Note: the PDK is modified. The flow below ran on ASAP7 with modified .lib files, in which the cells' delays, pin capacitances and power were randomly rescaled. The results are therefore not those of the original ASAP7. The other PDK files (.lef, .gds, wire RC) are unchanged.

--- config.mk ---
export PLATFORM = asap7
export DESIGN_NAME = dpll_backtrack_ctrl
export DESIGN_NICKNAME = d
export VERILOG_FILES = /design/src/rtl/dpll_backtrack_ctrl.sv
export SDC_FILE = /design/constraint.sdc
export NUM_CORES = 1
export LEC_CHECK = 0
export BC_NLDM_LIB_FILES = /design/modified/asap7sc7p5t_AO_RVT_FF_nldm_211120.lib /design/modified/asap7sc7p5t_INVBUF_RVT_FF_nldm_220122.lib /design/modified/asap7sc7p5t_OA_RVT_FF_nldm_211120.lib /design/modified/asap7sc7p5t_SIMPLE_RVT_FF_nldm_211120.lib /design/modified/asap7sc7p5t_SEQ_RVT_FF_nldm_220123.lib
export BUFFER_PORTS_ARGS = -buffer_cell BUFx2_ASAP7_75t_R
export CORE_AREA = 1.5 1.5 10.5 10.7
export CORNER = BC
export CTS_BUF_LIST = BUFx4_ASAP7_75t_R BUFx8_ASAP7_75t_R
export DETAILED_ROUTE_END_ITERATION = 8
export DIE_AREA = 0 0 12 12.2
export GPL_TIMING_DRIVEN = 1
export MAX_ROUTING_LAYER = M5
export PLACE_DENSITY = 0.82
export SETUP_SLACK_MARGIN = 40.0
export SLEW_MARGIN = 40
export SYNTH_ARGS = -nofsm -noshare
export SYNTH_HDL_FRONTEND = slang
export SYNTH_SLANG_ARGS = --single-unit
--- constraint.sdc ---
# times in ps, capacitances in fF
create_clock -name clock -period 820 [get_ports clock]
set_clock_uncertainty 20 [all_clocks]
set_input_delay 41 -clock clock [delete_from_list [all_inputs] [get_ports clock]]
set_output_delay 41 -clock clock [all_outputs]
set_load 1 [all_outputs]
--- src/rtl/dpll_backtrack_ctrl.sv ---
// dpll_backtrack_ctrl: DPLL search sequencer (decide -> BCP -> backtrack) owning the decider stack.
// Ports:
//   clock/reset          single clock, synchronous active-high reset (aborts any solve)
//   start                begins a solve from IDLE
//   dec_*                decision handshake (dec_none wins over dec_valid)
//   bcp_*                propagation launch pulse and done/conflict result
//   stk_*                decider stack push/pop; stk_idx_out valid while stk_pop=1
//   asg_*                assignment write / clear of asg_var
//   undo_pulse/level     trail unwind request to the level being backtracked to
//   depth                current decision level
//   busy/sat/unsat/err   status; sat/unsat/err hold until reset
module dpll_backtrack_ctrl #(
   parameter int MAX_VARS = 16,
   parameter int VAR_BITS = 4
) (
   input  logic                clock,
   input  logic                reset,
   input  logic                start,
   output logic                dec_req,
   input  logic                dec_valid,
   input  logic                dec_none,
   input  logic [VAR_BITS-1:0] dec_var,
   input  logic                dec_pol,
   output logic                bcp_start,
   input  logic                bcp_done,
   input  logic                bcp_conflict,
   output logic                stk_push,
   output logic                stk_pop,
   output logic [VAR_BITS-1:0] stk_idx_in,
   input  logic [VAR_BITS-1:0] stk_idx_out,
   output logic                asg_we,
   output logic                asg_clr,
   output logic [VAR_BITS-1:0] asg_var,
   output logic                asg_val,
   output logic                undo_pulse,
   output logic [VAR_BITS:0]   undo_level,
   output logic [VAR_BITS:0]   depth,
   output logic                busy,
   output logic                sat,
   output logic                unsat,
   output logic                err
);
   localparam int NLVL = 1 << VAR_BITS;
   localparam logic [VAR_BITS:0] MAX_D = MAX_VARS[VAR_BITS:0];

   typedef enum logic [2:0] {S_IDLE, S_PROP, S_DECIDE, S_BT_POP, S_BT_CHK, S_SAT, S_UNSAT} state_t;

   state_t              state_q, state_d;
   logic [VAR_BITS:0]   depth_q, depth_d;
   logic [NLVL-1:0]     pol_q, pol_d, flip_q, flip_d;
   logic [VAR_BITS-1:0] bt_var_q, bt_var_d, lvl;
   logic                bcp_pend_q, bcp_pend_d, err_q, err_d, dec_ok;

   // Level slot addressed by the current depth; only used while depth < MAX_VARS.
   assign lvl    = depth_q[VAR_BITS-1:0];
   // A decision is accepted only if the decider offers one and a free level remains.
   assign dec_ok = dec_valid && !dec_none && depth_q != MAX_D;

   always_ff @(posedge clock) begin
      if (reset) begin
         state_q    <= S_IDLE;
         depth_q    <= '0;
         pol_q      <= '0;
         flip_q     <= '0;
         bt_var_q   <= '0;
         bcp_pend_q <= 1'b0;
         err_q      <= 1'b0;
      end else begin
         state_q    <= state_d;
         depth_q    <= depth_d;
         pol_q      <= pol_d;
         flip_q     <= flip_d;
         bt_var_q   <= bt_var_d;
         bcp_pend_q <= bcp_pend_d;
         err_q      <= err_d;
      end
   end

   always_comb begin
      state_d  = state_q;
      depth_d  = depth_q;
      pol_d    = pol_q;
      flip_d   = flip_q;
      bt_var_d = bt_var_q;
      err_d    = err_q;
      case (state_q)
         S_IDLE:   state_d = start ? S_PROP : S_IDLE;
         S_PROP:   if (bcp_done) state_d = !bcp_conflict ? S_DECIDE : (depth_q == '0) ? S_UNSAT : S_BT_POP;
         S_DECIDE: begin
            if (dec_none) state_d = S_SAT;
            else if (dec_valid && !dec_ok) begin
               err_d   = 1'b1;
               state_d = S_UNSAT;
            end else if (dec_ok) begin
               pol_d[lvl]  = dec_pol;
               flip_d[lvl] = 1'b0;
               depth_d     = depth_q + 1'b1;
               state_d     = S_PROP;
            end
         end
         S_BT_POP: begin
            bt_var_d = stk_idx_out;
            depth_d  = depth_q - 1'b1;
            state_d  = S_BT_CHK;
         end
         S_BT_CHK: begin
            // Exhausted level: keep unwinding; untried level: take the opposite branch.
            if (flip_q[lvl]) state_d = (depth_q == '0) ? S_UNSAT : S_BT_POP;
            else begin
               flip_d[lvl] = 1'b1;
               depth_d     = depth_q + 1'b1;
               state_d     = S_PROP;
            end
         end
         default: state_d = state_q;
      endcase
      // bcp_start fires only on the first cycle of each PROP visit.
      bcp_pend_d = state_d == S_PROP && state_q != S_PROP;
   end

   always_comb begin
      dec_req    = state_q == S_DECIDE;
      bcp_start  = state_q == S_PROP && bcp_pend_q;
      stk_pop    = state_q == S_BT_POP;
      undo_pulse = state_q == S_BT_CHK;
      undo_level = undo_pulse ? depth_q : '0;
      stk_push   = 1'b0;
      stk_idx_in = '0;
      asg_we     = 1'b0;
      asg_clr    = 1'b0;
      asg_var    = '0;
      asg_val    = 1'b0;
      if (state_q == S_DECIDE && dec_ok) begin
         asg_we     = 1'b1;
         asg_var    = dec_var;
         asg_val    = dec_pol;
         stk_push   = 1'b1;
         stk_idx_in = dec_var;
      end
      if (state_q == S_BT_CHK) begin
         asg_var    = bt_var_q;
         asg_clr    = flip_q[lvl];
         asg_we     = !flip_q[lvl];
         asg_val    = !flip_q[lvl] && !pol_q[lvl];
         stk_push   = !flip_q[lvl];
         stk_idx_in = flip_q[lvl] ? '0 : bt_var_q;
      end
      busy  = state_q inside {S_PROP, S_DECIDE, S_BT_POP, S_BT_CHK};
      sat   = state_q == S_SAT;
      unsat = state_q == S_UNSAT;
      err   = err_q;
      depth = depth_q;
   end
endmodule
--- asap7_excerpts/config.mk ---
# From asap7/config.mk (excerpt)
# The design's config.mk overrides what is set with ?=.
export DONT_USE_CELLS          = *x1p*_ASAP7* *xp*_ASAP7*
export DONT_USE_CELLS          += SDF* ICG*
export IO_PLACER_H             ?= M4
export IO_PLACER_V             ?= M5
export MIN_ROUTING_LAYER       ?= M2
export MIN_CLK_ROUTING_LAYER   ?= M4
export MAX_ROUTING_LAYER       ?= M7
--- asap7_excerpts/tech.lef ---
# From asap7/lef/asap7_tech_1x_201209.lef (excerpt)
LAYER M2
  TYPE ROUTING ;
  DIRECTION HORIZONTAL ;
  WIDTH 0.018 ;
  PITCH 0.045 0.036 ;
END M2
LAYER M3
  TYPE ROUTING ;
  DIRECTION VERTICAL ;
  PITCH 0.036 ;
  WIDTH 0.018 ;
END M3
LAYER M4
  TYPE ROUTING ;
  DIRECTION HORIZONTAL ;
  PITCH 0.048 ;
  WIDTH 0.024 ;
END M4
LAYER M5
  TYPE ROUTING ;
  DIRECTION VERTICAL ;
  PITCH 0.048 ;
  WIDTH 0.024 ;
END M5
LAYER M6
  TYPE ROUTING ;
  DIRECTION HORIZONTAL ;
  PITCH 0.064 ;
  WIDTH 0.032 ;
END M6
LAYER M7
  TYPE ROUTING ;
  DIRECTION VERTICAL ;
  PITCH 0.064 ;
  WIDTH 0.032 ;
  TYPE ROUTING ;
  DIRECTION VERTICAL ;
END M7
# From asap7/lef/asap7sc7p5t_28_R_1x_220121a.lef (excerpt)
SITE asap7sc7p5t
  CLASS CORE ;
  SIZE 0.054 BY 0.270 ;
END asap7sc7p5t
--- asap7_excerpts/setRC.tcl ---
# From asap7/setRC.tcl (excerpt)
# Resistance in kohm and capacitance in fF, per um of wire. Final timing uses extracted values instead.
set_layer_rc -layer M2 -resistance 4.62311E-02 -capacitance 1.84542E-01
set_layer_rc -layer M3 -resistance 3.63251E-02 -capacitance 1.53955E-01
set_layer_rc -layer M4 -resistance 2.03083E-02 -capacitance 1.89434E-01
set_layer_rc -layer M5 -resistance 1.93005E-02 -capacitance 1.71593E-01
set_layer_rc -layer M6 -resistance 1.18619E-02 -capacitance 1.76146E-01
set_layer_rc -layer M7 -resistance 1.25311E-02 -capacitance 1.47030E-01
set_wire_rc -signal -resistance 3.23151E-02 -capacitance 1.73323E-01
set_wire_rc -clock -resistance 5.13971E-02 -capacitance 1.44549E-01
--- asap7_excerpts/modified/cells.lib ---
/* modified .lib: these are not the original PDK's values */
/* Excerpt of the modified library that the flow read. It holds, for a selection of cell families,
   the type with the most instances after synthesis (run 1). Some cells of the worst setup path
   after layout (run 1) are included. Delay tables are given for some arcs of that path, cut to the
   rows and columns near its slews and loads. Of an arc's conditions, only those that set its delay
   on the path are kept. Further tables are examples, with their first few index points only. Units
   and nominal conditions, the same in each file, are given once. Everything else is left out. */
/* /design/modified/asap7sc7p5t_AO_RVT_FF_nldm_211120.lib (modified) */
library (asap7sc7p5t_AO_RVT_FF_nldm_211120) {
  delay_model : table_lookup;
  capacitive_load_unit (1,ff);
  leakage_power_unit : "1pW";
  time_unit : "1ps";
  voltage_unit : "1V";
  nom_voltage : 0.77;
  lu_table_template (delay_template_7x7_x1) {
    variable_1 : input_net_transition;
    variable_2 : total_output_net_capacitance;
  }
  cell (AO21x1_ASAP7_75t_R) {
    area : 0.08748;
    leakage_power () {
      value : 177.153;
    }
    pin (Y) {
      direction : output;
      function : "(A1 * A2) + (B)";
      timing () {
        related_pin : "A2";
        timing_sense : positive_unate;
        timing_type : combinational;
        cell_rise (delay_template_7x7_x1) {
          index_1 ("10, 20, 40");
          index_2 ("1.44, 2.88, 5.76");
          values ( \
            "14.1155, 17.6979, 24.4753", \
            "16.0742, 19.6819, 26.4128", \
            "18.4379, 22.0994, 28.9954" \
          );
        }
      }
    }
    pin (A1) {
      direction : input;
      capacitance : 0.465006;
    }
    pin (A2) {
      direction : input;
      capacitance : 0.47563;
    }
    pin (B) {
      direction : input;
      capacitance : 0.475847;
    }
  }
}
/* /design/modified/asap7sc7p5t_INVBUF_RVT_FF_nldm_220122.lib (modified) */
library (asap7sc7p5t_INVBUF_RVT_FF_nldm_211120) {
  lu_table_template (delay_template_7x7_x1) {
    variable_1 : input_net_transition;
    variable_2 : total_output_net_capacitance;
  }
  cell (BUFx2_ASAP7_75t_R) {
    area : 0.0729;
    leakage_power () {
      value : 160.041;
    }
    pin (Y) {
      direction : output;
      function : "A";
      timing () {
        related_pin : "A";
        timing_sense : positive_unate;
        timing_type : combinational;
        cell_fall (delay_template_7x7_x1) {
          index_1 ("20, 40, 80");
          index_2 ("1.44, 2.88");
          values ( \
            "22.6983, 25.4743", \
            "28.6414, 31.5791", \
            "36.9176, 40.0849" \
          );
        }
      }
    }
    pin (A) {
      direction : input;
      capacitance : 0.392389;
    }
  }
  cell (INVx1_ASAP7_75t_R) {
    area : 0.04374;
    leakage_power () {
      value : 39.1394;
    }
    pin (Y) {
      direction : output;
      function : "!A";
      timing () {
        related_pin : "A";
        timing_sense : negative_unate;
        timing_type : combinational;
        cell_rise (delay_template_7x7_x1) {
          index_1 ("5, 10");
          index_2 ("0.72, 1.44, 2.88");
          values ( \
            "4.94214, 6.82132, 10.5011", \
            "6.34855, 8.42151, 12.0847" \
          );
        }
      }
    }
    pin (A) {
      direction : input;
      capacitance : 0.55381;
    }
  }
}
/* /design/modified/asap7sc7p5t_OA_RVT_FF_nldm_211120.lib (modified) */
library (asap7sc7p5t_OA_RVT_FF_nldm_211120) {
  lu_table_template (delay_template_7x7_x1) {
    variable_1 : input_net_transition;
    variable_2 : total_output_net_capacitance;
  }
  power_lut_template (power_template_7x7_x1) {
    variable_1 : input_transition_time;
    variable_2 : total_output_net_capacitance;
  }
  cell (OA211x2_ASAP7_75t_R) {
    area : 0.11664;
    leakage_power () {
      value : 126.35;
    }
    pin (Y) {
      direction : output;
      function : "(A1 * B * C) + (A2 * B * C)";
      internal_power () {
        related_pin : "C";
        when : "(!A1 * A2 * B)";
        rise_power (power_template_7x7_x1) {
          index_1 ("5, 10, 20");
          index_2 ("1.44, 2.88");
          values ( \
            "0.178985, 0.183664", \
            "0.177325, 0.181845", \
            "0.175265, 0.179084" \
          );
        }
      }
    }
    pin (A1) {
      direction : input;
      capacitance : 0.35717;
    }
    pin (A2) {
      direction : input;
      capacitance : 0.376477;
    }
    pin (B) {
      direction : input;
      capacitance : 0.288431;
    }
    pin (C) {
      direction : input;
      capacitance : 0.295192;
    }
  }
  cell (OAI22x1_ASAP7_75t_R) {
    area : 0.1458;
    pin (Y) {
      direction : output;
      function : "(!A1 * !A2) + (!B1 * !B2)";
      timing () {
        related_pin : "A2";
        timing_sense : negative_unate;
        timing_type : combinational;
        when : "(!A1 * B1 * !B2)";
        cell_fall (delay_template_7x7_x1) {
          index_1 ("80, 160");
          index_2 ("0.72, 1.44, 2.88");
          values ( \
            "18.2546, 22.2201, 29.0583", \
            "22.2654, 27.4473, 36.4422" \
          );
        }
      }
    }
    pin (A1) {
      direction : input;
      capacitance : 0.790442;
    }
    pin (A2) {
      direction : input;
      capacitance : 0.881225;
    }
    pin (B1) {
      direction : input;
      capacitance : 0.728897;
    }
    pin (B2) {
      direction : input;
      capacitance : 0.824512;
    }
  }
}
/* /design/modified/asap7sc7p5t_SIMPLE_RVT_FF_nldm_211120.lib (modified) */
library (asap7sc7p5t_SIMPLE_RVT_FF_nldm_250407) {
  lu_table_template (delay_template_7x7) {
    variable_1 : input_net_transition;
    variable_2 : total_output_net_capacitance;
  }
  power_lut_template (power_template_7x7) {
    variable_1 : input_transition_time;
    variable_2 : total_output_net_capacitance;
  }
  cell (AND2x2_ASAP7_75t_R) {
    area : 0.08748;
    cell_leakage_power : 95.959;
    leakage_power () {
      value : 95.959;
    }
    pin (Y) {
      direction : output;
      function : "(A * B)";
    }
    pin (A) {
      direction : input;
      capacitance : 0.497664;
    }
    pin (B) {
      direction : input;
      capacitance : 0.50777;
    }
  }
  cell (AND4x1_ASAP7_75t_R) {
    area : 0.10206;
    pin (Y) {
      direction : output;
      function : "(A * B * C * D)";
      timing () {
        related_pin : "B";
        timing_sense : positive_unate;
        timing_type : combinational;
        cell_rise (delay_template_7x7) {
          index_1 ("80, 160");
          index_2 ("2.88, 5.76, 11.52");
          values ( \
            "40.5296, 49.4344, 65.8729", \
            "47.932, 56.9326, 73.3318" \
          );
        }
      }
    }
    pin (A) {
      direction : input;
      capacitance : 0.578679;
    }
    pin (B) {
      direction : input;
      capacitance : 0.540196;
    }
    pin (C) {
      direction : input;
      capacitance : 0.538658;
    }
    pin (D) {
      direction : input;
      capacitance : 0.554449;
    }
  }
  cell (FAx1_ASAP7_75t_R) {
    area : 0.20412;
    cell_leakage_power : 221.054;
    leakage_power () {
      value : 221.054;
    }
    pin (CON) {
      direction : output;
      function : "(!A * !B) + (!A * !CI) + (!B * !CI)";
      timing () {
        related_pin : "A";
        timing_sense : negative_unate;
        timing_type : combinational;
        cell_rise (delay_template_7x7) {
          index_1 ("5, 10, 20");
          index_2 ("0.72, 1.44, 2.88");
          values ( \
            "12.0796, 15.3304, 21.7603", \
            "13.2443, 16.506, 22.955", \
            "15.3749, 18.6364, 25.1017" \
          );
        }
      }
    }
    pin (SN) {
      direction : output;
      function : "(A * B * !CI) + (A * !B * CI) + (!A * B * CI) + (!A * !B * !CI)";
    }
    pin (A) {
      direction : input;
      capacitance : 1.4303;
    }
    pin (B) {
      direction : input;
      capacitance : 1.56939;
    }
    pin (CI) {
      direction : input;
      capacitance : 1.1559;
    }
  }
  cell (NAND2x1_ASAP7_75t_R) {
    area : 0.08748;
    cell_leakage_power : 100.771;
    leakage_power () {
      value : 100.771;
    }
    pin (Y) {
      direction : output;
      function : "(!A) + (!B)";
      timing () {
        related_pin : "A";
        timing_sense : negative_unate;
        timing_type : combinational;
        cell_rise (delay_template_7x7) {
          index_1 ("5, 10, 20");
          index_2 ("0.72, 1.44, 2.88");
          values ( \
            "6.7468, 8.48876, 11.8749", \
            "8.17276, 9.92513, 13.3343", \
            "10.696, 12.7811, 16.3247" \
          );
        }
      }
      internal_power () {
        related_pin : "B";
        rise_power (power_template_7x7) {
          index_1 ("5, 10");
          index_2 ("0.72, 1.44");
          values ( \
            "0.235683, 0.257677", \
            "0.214957, 0.234039" \
          );
        }
      }
    }
    pin (A) {
      direction : input;
      capacitance : 0.722917;
    }
    pin (B) {
      direction : input;
      capacitance : 0.723969;
    }
  }
  cell (NOR2x1_ASAP7_75t_R) {
    area : 0.08748;
    cell_leakage_power : 64.2221;
    leakage_power () {
      value : 64.2221;
    }
    pin (Y) {
      direction : output;
      function : "(!A * !B)";
      timing () {
        related_pin : "A";
        timing_sense : negative_unate;
        timing_type : combinational;
        cell_rise (delay_template_7x7) {
          index_1 ("5, 10, 20");
          index_2 ("0.72, 1.44, 2.88");
          values ( \
            "7.68816, 9.82867, 14.0152", \
            "9.06912, 11.278, 15.4855", \
            "10.8482, 13.4818, 18.157" \
          );
        }
      }
    }
    pin (A) {
      direction : input;
      capacitance : 1.12212;
    }
    pin (B) {
      direction : input;
      capacitance : 1.13732;
    }
  }
  cell (OR2x2_ASAP7_75t_R) {
    area : 0.08748;
    pin (Y) {
      direction : output;
      function : "(A) + (B)";
      timing () {
        related_pin : "B";
        timing_sense : positive_unate;
        timing_type : combinational;
        cell_rise (delay_template_7x7) {
          index_1 ("10, 20");
          index_2 ("11.52, 23.04");
          values ( \
            "37.2383, 56.6388", \
            "40.7646, 60.1848" \
          );
        }
      }
    }
    pin (A) {
      direction : input;
      capacitance : 0.470778;
    }
    pin (B) {
      direction : input;
      capacitance : 0.469074;
    }
  }
  cell (OR3x1_ASAP7_75t_R) {
    area : 0.08748;
    cell_leakage_power : 116.491;
    leakage_power () {
      value : 116.491;
    }
    pin (Y) {
      direction : output;
      function : "(A) + (B) + (C)";
    }
    pin (A) {
      direction : input;
      capacitance : 0.53603;
    }
    pin (B) {
      direction : input;
      capacitance : 0.502813;
    }
    pin (C) {
      direction : input;
      capacitance : 0.52994;
    }
  }
  cell (XNOR2x2_ASAP7_75t_R) {
    area : 0.16038;
    cell_leakage_power : 157.452;
    leakage_power () {
      value : 157.452;
    }
    pin (Y) {
      direction : output;
      function : "(A * B) + (!A * !B)";
      timing () {
        related_pin : "A";
        timing_sense : non_unate;
        timing_type : combinational;
        cell_rise (delay_template_7x7) {
          index_1 ("5, 10, 20");
          index_2 ("1.44, 2.88");
          values ( \
            "17.0029, 18.8622", \
            "17.9504, 19.8141", \
            "19.6086, 21.4699" \
          );
        }
      }
    }
    pin (A) {
      direction : input;
      capacitance : 0.822502;
    }
    pin (B) {
      direction : input;
      capacitance : 0.770898;
    }
  }
}
/* /design/modified/asap7sc7p5t_SEQ_RVT_FF_nldm_220123.lib (modified) */
library (asap7sc7p5t_SEQ_RVT_FF_nldm_220123) {
  lu_table_template (delay_template_7x7) {
    variable_1 : input_net_transition;
    variable_2 : total_output_net_capacitance;
  }
  power_lut_template (passive_power_template_7x1) {
    variable_1 : input_transition_time;
  }
  cell (DFFHQNx1_ASAP7_75t_R) {
    area : 0.2916;
    leakage_power () {
      value : 161.247;
    }
    pin (QN) {
      direction : output;
      function : "IQN";
      timing () {
        related_pin : "CLK";
        timing_sense : non_unate;
        timing_type : rising_edge;
        cell_rise (delay_template_7x7) {
          index_1 ("20, 40, 80");
          index_2 ("11.52, 23.04, 46.08");
          values ( \
            "68.1585, 97.0425, 154.325", \
            "71.6818, 100.57, 157.843", \
            "76.257, 105.156, 162.428" \
          );
        }
      }
    }
    pin (CLK) {
      direction : input;
      capacitance : 0.50635;
      internal_power () {
        when : "(!D * !QN)";
        fall_power (passive_power_template_7x1) {
          index_1 ("5, 10, 20");
          values ( \
            "0.569352, 0.564756, 0.560666" \
          );
        }
      }
    }
    pin (D) {
      direction : input;
      capacitance : 0.602709;
    }
    ff (IQN,IQNN) {
      clocked_on : "CLK";
      next_state : "!D";
    }
  }
}
# results with the modified .lib
Cells and area after synthesis (run 1), for the excerpt's cell types --
Instances and area:
- NAND2x1 | number 53, area of all instances 4.636 sq um
- DFFHQNx1 | number 46, area of all instances 13.414 sq um
- INVx1 | number 38, area of all instances 1.662 sq um
- OA211x2 | number 37, area of all instances 4.316 sq um
- BUFx2 | number 37, area of all instances 2.697 sq um
- OR3x1 | number 23, area of all instances 2.012 sq um
- AND2x2 | number 19, area of all instances 1.662 sq um
- NOR2x1 | number 17, area of all instances 1.487 sq um
- AO21x1 | number 14, area of all instances 1.225 sq um
- OAI22x1 | number 12, area of all instances 1.750 sq um
- AND4x1 | number 7, area of all instances 0.714 sq um
- OR2x2 | number 6, area of all instances 0.525 sq um
- FAx1 | number 2, area of all instances 0.408 sq um
- XNOR2x2 | number 2, area of all instances 0.321 sq um
- other types (20) | number 89, area of all instances 10.366 sq um
- all cells | number 402, area of all instances 47.195 sq um

Worst setup path after layout (run 1), arc by arc --
Extracted parasitics: loads include the wires, and delays are computed at the effective capacitance, not at the whole load.
Launch: path kind register -> output, launch clock arrival 52.4 ps
Arc by arc:
- DFFHQNx1 | arc CLK -> QN, edges rise -> rise, input wire delay 0.0 ps, slew at the input 24.1 ps, fanout 37, load 25.69 fF, cell delay 100.7 ps, output arrival 153.1 ps
- AND4x1 | arc B -> Y, edges rise -> rise, input wire delay 7.9 ps, slew at the input 159.9 ps, fanout 6, load 3.94 fF, cell delay 51.1 ps, output arrival 212.1 ps
- AO21x1 | arc A2 -> Y, edges rise -> rise, input wire delay 0.3 ps, slew at the input 33.0 ps, fanout 3, load 2.45 fF, cell delay 20.1 ps, output arrival 232.4 ps
- OR2x2 | arc B -> Y, edges rise -> rise, input wire delay 0.1 ps, slew at the input 16.3 ps, fanout 27, load 20.45 fF, cell delay 53.3 ps, output arrival 285.9 ps
- OAI22x1 | arc A2 -> Y, edges rise -> fall, input wire delay 1.2 ps, slew at the input 85.7 ps, fanout 1, load 0.59 fF, cell delay 17.8 ps, output arrival 304.8 ps
- BUFx2 | arc A -> Y, edges fall -> fall, input wire delay 0.1 ps, slew at the input 23.1 ps, fanout 1, load 1.25 fF, cell delay 23.2 ps, output arrival 328.1 ps
End of the path: data arrival time 328.3 ps, required time 759.0 ps, path slack 430.7 ps

# results with the modified .lib
==> results summary, run 1 <==
The first-pass GRT wire length is 1.57 mm. The number of global-route vias before repair came out at 3,270. For hold timing, the worst endpoint is bt_var_q[1]$_SDFFE_PP0P_. The residual DRC count is 0. The final hold violation count came out at 0.

The number of top-level pins came out at 46. After synthesis, the cell types taking the most area are DFFHQNx1, NAND2x1, OA211x2. The floorplan step set the die width to 12 um.

TritonCTS built the clock tree. Once the floorplan was initialized, standard cells occupied 59.1% of the core. The headroom to the max-slew limit is 50.0%. The top cell types in the final layout, fill and taps aside, are NAND2x1, BUFx2, DFFHQNx1. STA classifies the critical path startpoint as a flop. The largest driver fanout on the critical path is 37. Detailed routing inserted a total of 3,521 vias. Entering global routing, the biggest net connects 44 pins. The data required time at the worst endpoint came out at 759 ps. The register bit total from synthesis is 46. CTS placed an instance of BUFx4 at the clock tree root. The placer congestion estimate came out at 0.609. The endpoint of the worst register-to-register path is flip_q[8]$_SDFFE_PP0P_. After floorplanning, the core was divided into 33 placement rows. The instance count along the most critical hold path came out at 3. For this block, the initial DRC count from the detailed router was 117. For this run, the post-layout net count is 419. The maximum number of buffers from clock root to sink is 2.

The library cell used most frequently in the layout, excluding fill and tap cells, is NAND2x1. The worst supply voltage drop on vdd came out at 951 uV. The worst hold path begins at stk_idx_out[1]. The number of vias per cell after detailed routing is 7.52. The die span in y is 12.2 um. The count of nets left with antenna violations once routing finished came out at 0. The number of max-capacitance violations reported came out at 0. The reg2reg setup slack came out at 496 ps.

DFFHQNx1 takes more of the synthesized area than any other cell. The average instance in the mapped netlist occupies 0.117 um2. The netlist area before placement came out at 47.2 um2. Counting cells, the worst reg-to-reg path comes to 6. Total power for the finished layout comes to 0.149 mW.

The worst setup path is captured at a primary output. The summed negative setup slack over all endpoints came out at 0 ps. The area added between synthesis and finish is 2.16%. The count of warnings emitted by yosys came out at 1. The count of cell types in the netlist is 34.

The hold slack came out at 6.93 ps. The critical path class is reg2out. The share of final-layout standard cells stronger than drive strength 1 is 34.6%.

The final cycle utilization of the critical path is 47.5%. The total number of H-tree levels is 2. The insertion delay of the later-clocked pin in the worst-skew pair is 53 ps.

The startpoint identified for the worst register-to-register timing path is depth[1]$_SDFFE_PP0P_. The number of max-slew violations in the final report is 0. The leakage power summed over all cells came out at 41.4 nW. The final critical delay including setup and external delays came out at 389 ps.

The count of antenna diodes in the layout is 0. The cell count after synthesis came out at 402. The post-cts gate resize count is 0. The slew at the pin closest to its max-slew limit is 160 ps. The floorplan core area is 79.9 um2. The post-route cell area is 48.2 um2. Setup repair after global routing left no endpoint under its margin. Of the post-synthesis cell area, the dominant cell type holds 28.4%. The path category of the worst min-delay check is in2reg. The half-perimeter wire length after detailed placement is 704 um. Global routing used 10.4% of the available tracks. The total number of clock tree sinks is 46. The number of I/O port buffers is 45. The flow ran to the end, and the final reports show no timing, DRC or antenna violations. The net count of the mapped netlist came out at 420. Wires add up to 978 um. The power density of the placed cells came out at 3080 nW/um2. The placement-stage cell area is 47.1 um2.

Of the synthesized area, sequential elements account for 28.4%. Buffers inserted during clock tree synthesis total 5. The area of the die is 146 um2.

Derived from the worst setup path, the maximum achievable clock frequency is 2570 MHz. The share of the core filled with cells in the final layout is 60.4%. The clock slew seen by the registers of the worst setup and hold paths came out at 25 ps. The setup violation total in the final timing report is 0.

The total overflow left after global routing is 0. The detailed-routing iteration count for the pre-antenna-repair pass came out at 4. The data arrival time of the critical path came out at 328 ps. The wire length per cell after detailed routing is 2.09 um.
==> worst max path at each step <==
stage | endpoint | slack [ps] | from
after floorplan | depth[4]$_SDFFE_PP0P_ | 537 | state_q[2]$_SDFF_PP0_
after global placement | stk_idx_in[2] | 498 | depth[1]$_SDFFE_PP0P_
after detailed placement | stk_idx_in[2] | 492 | depth[1]$_SDFFE_PP0P_
after CTS | stk_idx_in[2] | 433 | depth[1]$_SDFFE_PP0P_
after global routing | stk_idx_in[2] | 418 | depth[1]$_SDFFE_PP0P_
final | stk_idx_in[2] | 431 | depth[1]$_SDFFE_PP0P_
==> through the flow <==
stage          setup slack, ps  cells
2_1_floorplan              537    402
3_3_place_gp               498    455
3_5_place_dp               492    455
4_1_cts                    433    468
5_1_grt                    418    468
6_report                   431    468
==> critical path, cell delays in order, from the launching register on <==
cell and delay (ps):
DFFHQNx1 101, AND4x1 51, AO21x1 20, OR2x2 53
OAI22x1 18, BUFx2 23
==> synth_stat cells <==
| cell | count |
|---|---|
| AO22x1 | 3 |
| BUFx4f | 4 |
| FAx1 | 2 |
| BUFx6f | 8 |
| OR2x2 | 6 |
| INVx2 | 2 |
| INVx1 | 38 |
| INVx3 | 1 |
| AND4x1 | 7 |
| BUFx3 | 8 |
| AOI211x1 | 3 |
| AO32x1 | 4 |
| BUFx12f | 1 |
| OA22x2 | 1 |
| AND3x1 | 10 |
| NAND3x1 | 1 |
| OA21x2 | 8 |
| OA211x2 | 37 |
| OAI22x1 | 12 |
| INVx4 | 1 |
| OR4x1 | 13 |
| OR3x1 | 23 |
| OR5x1 | 2 |
| OAI21x1 | 4 |
| XNOR2x2 | 2 |
| AND2x2 | 19 |
| NAND2x1 | 53 |
| INVx5 | 1 |
| NOR2x1 | 17 |
| AO21x1 | 14 |
| AND5x1 | 11 |
| AO211x2 | 3 |
| DFFHQNx1 | 46 |
| BUFx2 | 37 |
==> flip-flops by register name, summed over array words and instances (netlist names) <==
| signal | count |
|---|---|
| bcp_pend_q | 1 |
| state_q | 3 |
| bt_var_q | 4 |
| err | 1 |
| pol_q | 16 |
| depth | 5 |
| flip_q | 16 |
==> where the power goes <==
| part | leakage, nW | total [mW] | switching (mW) | internal [mW] |
|---|---|---|---|---|
| combinational | 32.4 | 0.0328 | 0.0160 | 0.0168 |
| clock | 0.896 | 0.0436 | 0.0285 | 0.0151 |
| sequential | 8.11 | 0.0723 | 0.00477 | 0.0676 |
==> cells by family (layout without fill, tap and decap cells) <==
| kind of cell | after synthesis | in the layout | synth area share [%] |
|---|---|---|---|
| flops | 46 | 46 | 28.4 |
| xor+xnor | 2 | 2 | 0.680 |
| fa+ha+maj | 2 | 2 | 0.865 |
| compound gates | 89 | 89 | 22.9 |
| simple gates | 162 | 162 | 31.6 |
| buf+inv | 101 | 101 | 15.5 |
==> final cells by class <==
cell class	count	area (um2)
Clock buffer	5	0.510
Clock inverter	3	0.233
Fill cell	437	31.7
Inverter	43	2.04
Multi-Input combinational cell	255	26.4
Sequential cell	46	13.4
Tap cell	66	1.92
Timing Repair Buffer	50	3.65
==> what timing repair did <==
action / CTS / global route
setup buffers: 0 / 0
setup endpoints to repair: 0 / 0
hold buffers: 5 / 0
hold endpoints to repair: 7 / 0
==> routing by layer <==
| metal | routed length (um) | up-vias | global-route usage [%] |
|---|---|---|---|
| M5 | 36 | 0 | 2.17 |
| M7 | 0 | - | - |
| M6 | 0 | 0 | - |
| M4 | 108 | 37 | 2.58 |
| M1 | - | 1367 | - |
| M3 | 474 | 251 | 16.1 |
| M2 | 359 | 1866 | 17.8 |
No activity file was read; power rests on OpenSTA's default activity.
==> run 2, diff against run 1 <==
- clock period: 820 -> 403 ps (I/O delays scaled with it)
# results with the modified .lib
==> results summary, run 2 (synthesis gave the netlist of run 1 again) <==
The final hold violation count came out at 0 (unchanged). The routed length on M2 is 359 um (unchanged). From synthesis to final layout, the design area changed by 4.14%. The global-route total usage across every layer is 10.2% (-0.14 points).

The area of the die came out at 146 um2 (unchanged). The clock slew seen by the registers of the worst setup and hold paths came out at 25 ps (about the same). Derived from the worst setup path, the maximum achievable clock frequency is 2820 MHz. The run finished with clean final reports. The count of buffers added by post-CTS timing repair for setup was 0 (unchanged).

The floorplan core area is 79.9 um2 (unchanged). The number of top-level pins came out at 46 (unchanged). The worst supply voltage drop on vdd came to 1880 uV (+98%).

The die span in y came out at 12.2 um (unchanged). The headroom to the max-slew limit came out at 51.7% (+1.7 points). The most common cell after layout, fill and taps aside is BUFx2. The residual DRC count is 0 (unchanged). The power density of the placed cells was 6180 nW/um2 (+100%). The number of max-capacitance violations reported came out at 0 (unchanged). The worst setup path is captured at a primary output.

The number of max-slew violations in the final report was 0 (unchanged). The data required time at the worst endpoint was 363 ps (-396 ps). The number of cells in the finished layout apart from fillers was 480 (+2.6%).

The row count is 33 (unchanged). The maximum number of buffers from clock root to sink was 2 (unchanged). The largest net degree at the start of global routing is 44 (unchanged). The net count of the finished layout was 431 (+2.9%). The placer congestion estimate is 0.614 (+0.80%). The tightest min-delay check is of the in2reg type. Clock tree synthesis selected as its root buffer the cell BUFx4. The total number of vias is 3,564 (+1.2%).

The insertion delay of the later-clocked pin in the worst-skew pair is 54 ps (about the same). The number of global-route vias before repair is 3,230 (-1.2%). The total number of H-tree levels came out at 2 (unchanged). The share of the core filled with cells in the final layout came out at 61.5% (+1.2 points). The die width is 12 um (unchanged). Setup repair after global routing left no endpoint under its margin. The wire length per cell after detailed routing came out at 2.03 um (-2.7%).

The net load switching power came out at 0.101 mW (+110%). The cell total after placement is 458 (+0.66%). The count of routing violations after the opening detailed-route iteration is 99 (-15%). The proportion of power drawn by flip-flops and latches is 47.7% (-0.9 points). The total area of multi-input combinational cells came out at 26.4 um2 (unchanged). The first-pass GRT wire length came out at 1.53 mm (-2.0%). The count of antenna-violating nets left after detailed routing is 0 (unchanged).

The area occupied by registers is 13.4 um2 (+0.11%). The switching share of power came to 33.2% (+0.11 points). The share of total power in combinational logic came out at 23.3% (+1.2 points). The data arrival time of the critical path was 315 ps (-13 ps). The leakage power summed over all cells came out at 43.0 nW (+3.8%). The post-detailed-routing wire length was 976 um (-0.20%). The setup violation total in the final timing report came out at 0 (unchanged). The number of vias per cell after detailed routing is 7.43 (-1.3%).

The fill cell total of the finished layout was 413 (-5.5%). The clock group share of total power is 29.0% (-0.3 points). The detailed-routing iteration count for the pre-antenna-repair pass is 4 (unchanged).

The slew at the pin closest to its max-slew limit is 154 ps (-5.54 ps). The worst setup path is launched from a flop. The share of final-layout standard cells stronger than drive strength 1 came out at 36.5% (+1.9 points). The count of antenna diodes in the layout was 0 (unchanged). The total global routing overflow came out at 0 (unchanged). The routed length on M4 is 119 um (+10%). Of the available clock period, the critical path in the final layout requires 88.1%. The half-perimeter wire length after detailed placement came out at 713 um (+1.2%). The critical path class is reg2out. The number of clock buffers inserted by TritonCTS came out at 5 (unchanged). The summed negative setup slack over all endpoints is 0 ps (unchanged). TritonCTS built the clock tree. The final critical delay including setup and external delays came out at 355 ps.

Leaving out fill and tap cells, the most frequent cells in the layout are BUFx2, NAND2x1, DFFHQNx1. The wire length on M3 is 466 um (-1.7%). The largest driver fanout on the critical path is 19 (-49%). The number of I/O port buffers came out at 45 (unchanged). The effective utilization at floorplan was 59.1% (unchanged). The internal power consumption came out at 0.203 mW (+100%). The total number of clock tree sinks is 46 (unchanged).
## run 2: metrics by stage
stage               setup WS [ps]  area (um2)  total power [mW]  hold WS [ps]
floorplan                     120        47.2             0.209          11.5
finish                       47.8        49.1             0.304          1.79
detailed placement           95.0        47.4             0.218          12.9
CTS                          53.8        49.1             0.303         0.895
global placement             99.7        47.4             0.217          13.1
global route                 40.3        49.1             0.311         0.642
## run 2: layer usage
| layer | GRT usage [%] | share of wire (%) | vias up |
|---|---|---|---|
| M1 | - | - | 1391 |
| M2 | 17.2 | 37 | 1875 |
| M3 | 15.9 | 48 | 263 |
| M4 | 3.09 | 12 | 35 |
| M5 | 2.00 | 3.1 | 0 |
| M6 | - | 0 | 0 |
| M7 | - | 0 | - |
## run 2: path summary, 6_finish.rpt
check / slack [ps] / startpoint / cells after the start / endpoint
max: 48 / depth[0]$_SDFFE_PP0P_ / 7 / stk_idx_in[0]
min: 2 / stk_idx_out[2] / 4 / bt_var_q[2]$_SDFFE_PP0P_
max reg2reg: 98 / state_q[2]$_SDFF_PP0_ / 10 / depth[4]$_SDFFE_PP0P_
min reg2reg: 14 / flip_q[9]$_SDFFE_PP0P_ / 1 / flip_q[9]$_SDFFE_PP0P_
## run 2: area by class of cell
type | count | area share (%)
Multi-Input combinational cell | 255 | 53.8
Timing Repair Buffer | 62 | 9.29
Clock inverter | 3 | 0.475
Tap cell | 66 | 3.92
Sequential cell | 46 | 27.3
Clock buffer | 5 | 1.04
Inverter | 43 | 4.15
## run 2: what timing repair did
action,in CTS,in global routing
hold buffers,14,0
setup endpoints to repair,3,0
resized for setup,1,0
endpoints found under the hold margin,33,0
## run 2: power groups by stage
stage          Combinational, mW  Sequential, mW  Clock (mW)
2_1_floorplan             0.0651           0.144           0
3_3_place_gp              0.0671           0.150           0
3_5_place_dp              0.0677           0.150           0
4_1_cts                   0.0700           0.145      0.0886
5_1_grt                   0.0736           0.145      0.0923
6_report                  0.0707           0.145      0.0883
## run 2: worst max-delay path, cell delays in order, from the launching register on
cell and delay, ps:
DFFHQNx1 76, INVx3 24, OA211x2 43, NOR2x1 13
OA22x2 31, NAND3x1 24, OAI22x1 19, BUFx2 23
==> run 3, diff against run 2 <==
--- a/constraint.sdc
+++ b/constraint.sdc
@@ -5,2 +5,2 @@
 set_output_delay 20.15 -clock clock [all_outputs]
-set_load 1 [all_outputs]
+set_load 2 [all_outputs]
# results with the modified .lib
==> results summary, run 3 (synthesis gave the netlist of run 1 again) <==
The run finished with clean final reports. The area added between synthesis and finish came out at 3.99%. The share of the core filled with cells in the final layout came out at 61.4% (-0.091 points). The library cell used most frequently in the layout, excluding fill and tap cells, is BUFx2. The path class of the tightest hold or removal check is in2reg.

The total number of H-tree levels is 2 (unchanged). The wire length on M3 came out at 484 um (+3.9%). On the critical path, the stage with the largest delay is an instance of DFFHQNx2. The first-pass GRT wire length is 1.55 mm (+0.78%). The total power of the final layout is 0.305 mW (+0.43%). The critical path class is reg2out.

The leakage power summed over all cells came out at 42.8 nW (-0.50%). The number of I/O port buffers came out at 45 (unchanged). The count of routing violations after the opening detailed-route iteration is 119 (+20%). The top achievable clock speed is 2820 MHz (+0.25%). The floorplan core area came out at 79.9 um2 (unchanged). TritonCTS built the clock tree. The number of clock buffers inserted by TritonCTS was 5 (unchanged). The largest net degree at the start of global routing is 44 (unchanged). The worst setup path is launched from a flop. The die width came out at 12 um (unchanged). The number of vias per cell after detailed routing came out at 7.51 (+1.1%). The count of buffers added by post-CTS timing repair for setup came out at 0 (unchanged).

The total global routing overflow came out at 0 (unchanged). The total number of clock tree sinks came out at 46 (unchanged). Leaving out fill and tap cells, the most frequent cells in the layout are BUFx2, NAND2x1, DFFHQNx1. The data required time at the worst endpoint came out at 363 ps (about the same).

The residual DRC count is 0 (unchanged). The largest driver fanout on the critical path came out at 20 (+1). The insertion delay of the later-clocked pin in the worst-skew pair was 54 ps (about the same). The maximum number of buffers from clock root to sink came to 2 (unchanged). Traced cell by cell, the critical path runs through BUFx3 > NAND2x1 > OA211x2 > AO21x1 > OAI21x1 > NAND3x1 > OAI22x1 > BUFx2. The detailed-routing iteration count for the pre-antenna-repair pass is 4 (unchanged).

The fill cell total of the finished layout is 448 (+8.5%). The final cycle utilization of the critical path is 87.9% (-0.22 points). The total number of vias is 3,597 (+0.93%). The maximum cell stage delay along the critical path is 64 ps (-13 ps).

The global-route total usage across every layer is 10.3% (+0.091 points). The category of the worst setup path capture point is a primary output. The setup violation total in the final timing report came out at 0 (unchanged).

Grouping stages by cell kind, the critical path spends the most delay in compound AO/OA/AOI/OAI gates. The area of the die came out at 146 um2 (unchanged). The count of antenna-violating nets left after detailed routing came to 0 (unchanged). The number of max-capacitance violations reported came out at 0 (unchanged). The power density of the placed cells came out at 6220 nW/um2 (+0.58%). The half-perimeter wire length after detailed placement came out at 724 um (+1.6%). The headroom to the max-slew limit was 52.4% (+0.67 points). The count of antenna diodes in the layout was 0 (unchanged).

The summed negative setup slack over all endpoints was 0 ps (unchanged). The routed length on M4 is 111 um (-6.7%). The effective utilization at floorplan came to 59.1% (unchanged). The number of buffers and inverters on the critical path is 2 (unchanged). The wire length per cell after detailed routing came out at 2.08 um (+2.4%). The slew at the pin closest to its max-slew limit is 152 ps (-2.13 ps). The number of max-slew violations in the final report is 0 (unchanged). The row count is 33 (unchanged). The placer congestion estimate came out at 0.622 (+1.3%).

The routed length on M2 is 375 um (+4.5%). The die span in y came out at 12.2 um (unchanged). The final hold violation count is 0 (unchanged). The share of final-layout standard cells stronger than drive strength 1 is 36.6% (+0.088 points).

The number of global-route vias before repair is 3,199 (-0.96%). The number of top-level pins is 46 (unchanged). The final critical delay including setup and external delays came out at 354 ps (-0.868 ps). The post-detailed-routing wire length is 997 um (+2.2%).

The clock slew seen by the registers of the worst setup and hold paths came out at 25 ps (about the same). The net count of the finished layout came to 430 (-0.23%). The worst supply voltage drop on vdd came to 1850 uV (-1.4%). Setup repair after global routing left no endpoint under its margin. The root buffer cell chosen for the clock tree is BUFx4. The data arrival time of the critical path is 314 ps (about the same).
==> run 3: changes by cell type in the layout (fill, tap and decap cells not counted) <==
cell	previous run	this run
DFFHQNx2	1	2
BUFx3	3	2
DFFHQNx1	45	44
==> run 3: power breakdown <==
| group | total (mW) | internal, mW | switching [mW] | leakage, nW |
|---|---|---|---|---|
| clock | 0.0885 | 0.0306 | 0.0578 | 0.896 |
| combinational | 0.0709 | 0.0344 | 0.0365 | 33.7 |
| sequential | 0.146 | 0.138 | 0.00818 | 8.21 |
| total | 0.305 | 0.203 | 0.102 | 42.8 |
==> run 3: path summary, 6_finish.rpt <==
path / startpoint / to / slack (ps) / cells past startpoint
worst min-delay path: stk_idx_out[1] / bt_var_q[1]$_SDFFE_PP0P_ / 1 / 4
worst max register to register: state_q[2]$_SDFF_PP0_ / depth[4]$_SDFFE_PP0P_ / 99 / 10
worst min register to register: flip_q[9]$_SDFFE_PP0P_ / flip_q[9]$_SDFFE_PP0P_ / 15 / 1
worst max-delay path: depth[1]$_SDFFE_PP0P_ / stk_idx_in[1] / 49 / 8
==> run 3: final cells by class <==
| class | instances | area [um2] | area share [%] |
|---|---|---|---|
| clock buffers | 5 | 0.510 | 1.04 |
| clock inverters | 3 | 0.233 | 0.475 |
| inverters | 43 | 2.04 | 4.16 |
| multi-input cells | 255 | 26.4 | 53.9 |
| flip-flops and latches | 46 | 13.4 | 27.4 |
| well taps | 66 | 1.92 | 3.92 |
| repair buffers | 61 | 4.48 | 9.12 |
==> run 3: layer usage <==
metal,vias to the layer above,GRT usage (%),part of all wire [%]
M1,1389,-,-
M5,0,1.67,2.6
M7,-,-,0
M2,1921,17.9,38
M3,256,16.2,49
M4,31,2.58,11
M6,0,-,0
==> run 3: through the flow <==
stage	hold slack (ps)	instances	area (um2)	setup slack, ps
finish	1.38	479	49.1	48.7
global route	1.10	479	49.1	45.1
CTS	0.742	479	49.0	40.1
detailed placement	13.3	457	47.3	97.5
global placement	13.8	457	47.3	105
floorplan	11.5	402	47.2	117
==> run 3: timing repair <==
action	in CTS	in global routing
hold buffers	14	0
endpoints found under the setup margin	0	7
endpoints found under the hold margin	33	0
resized for setup	0	2
==> run 3: worst register-to-register path: stages (launching register included) <==
cell and delay, ps:
DFFHQNx1 58, INVx5 16, OR3x1 37, INVx1 27, FAx1 21, INVx1 12
OR5x1 40, OA21x2 18, NOR2x1 9, AND5x1 31, AO21x1 12
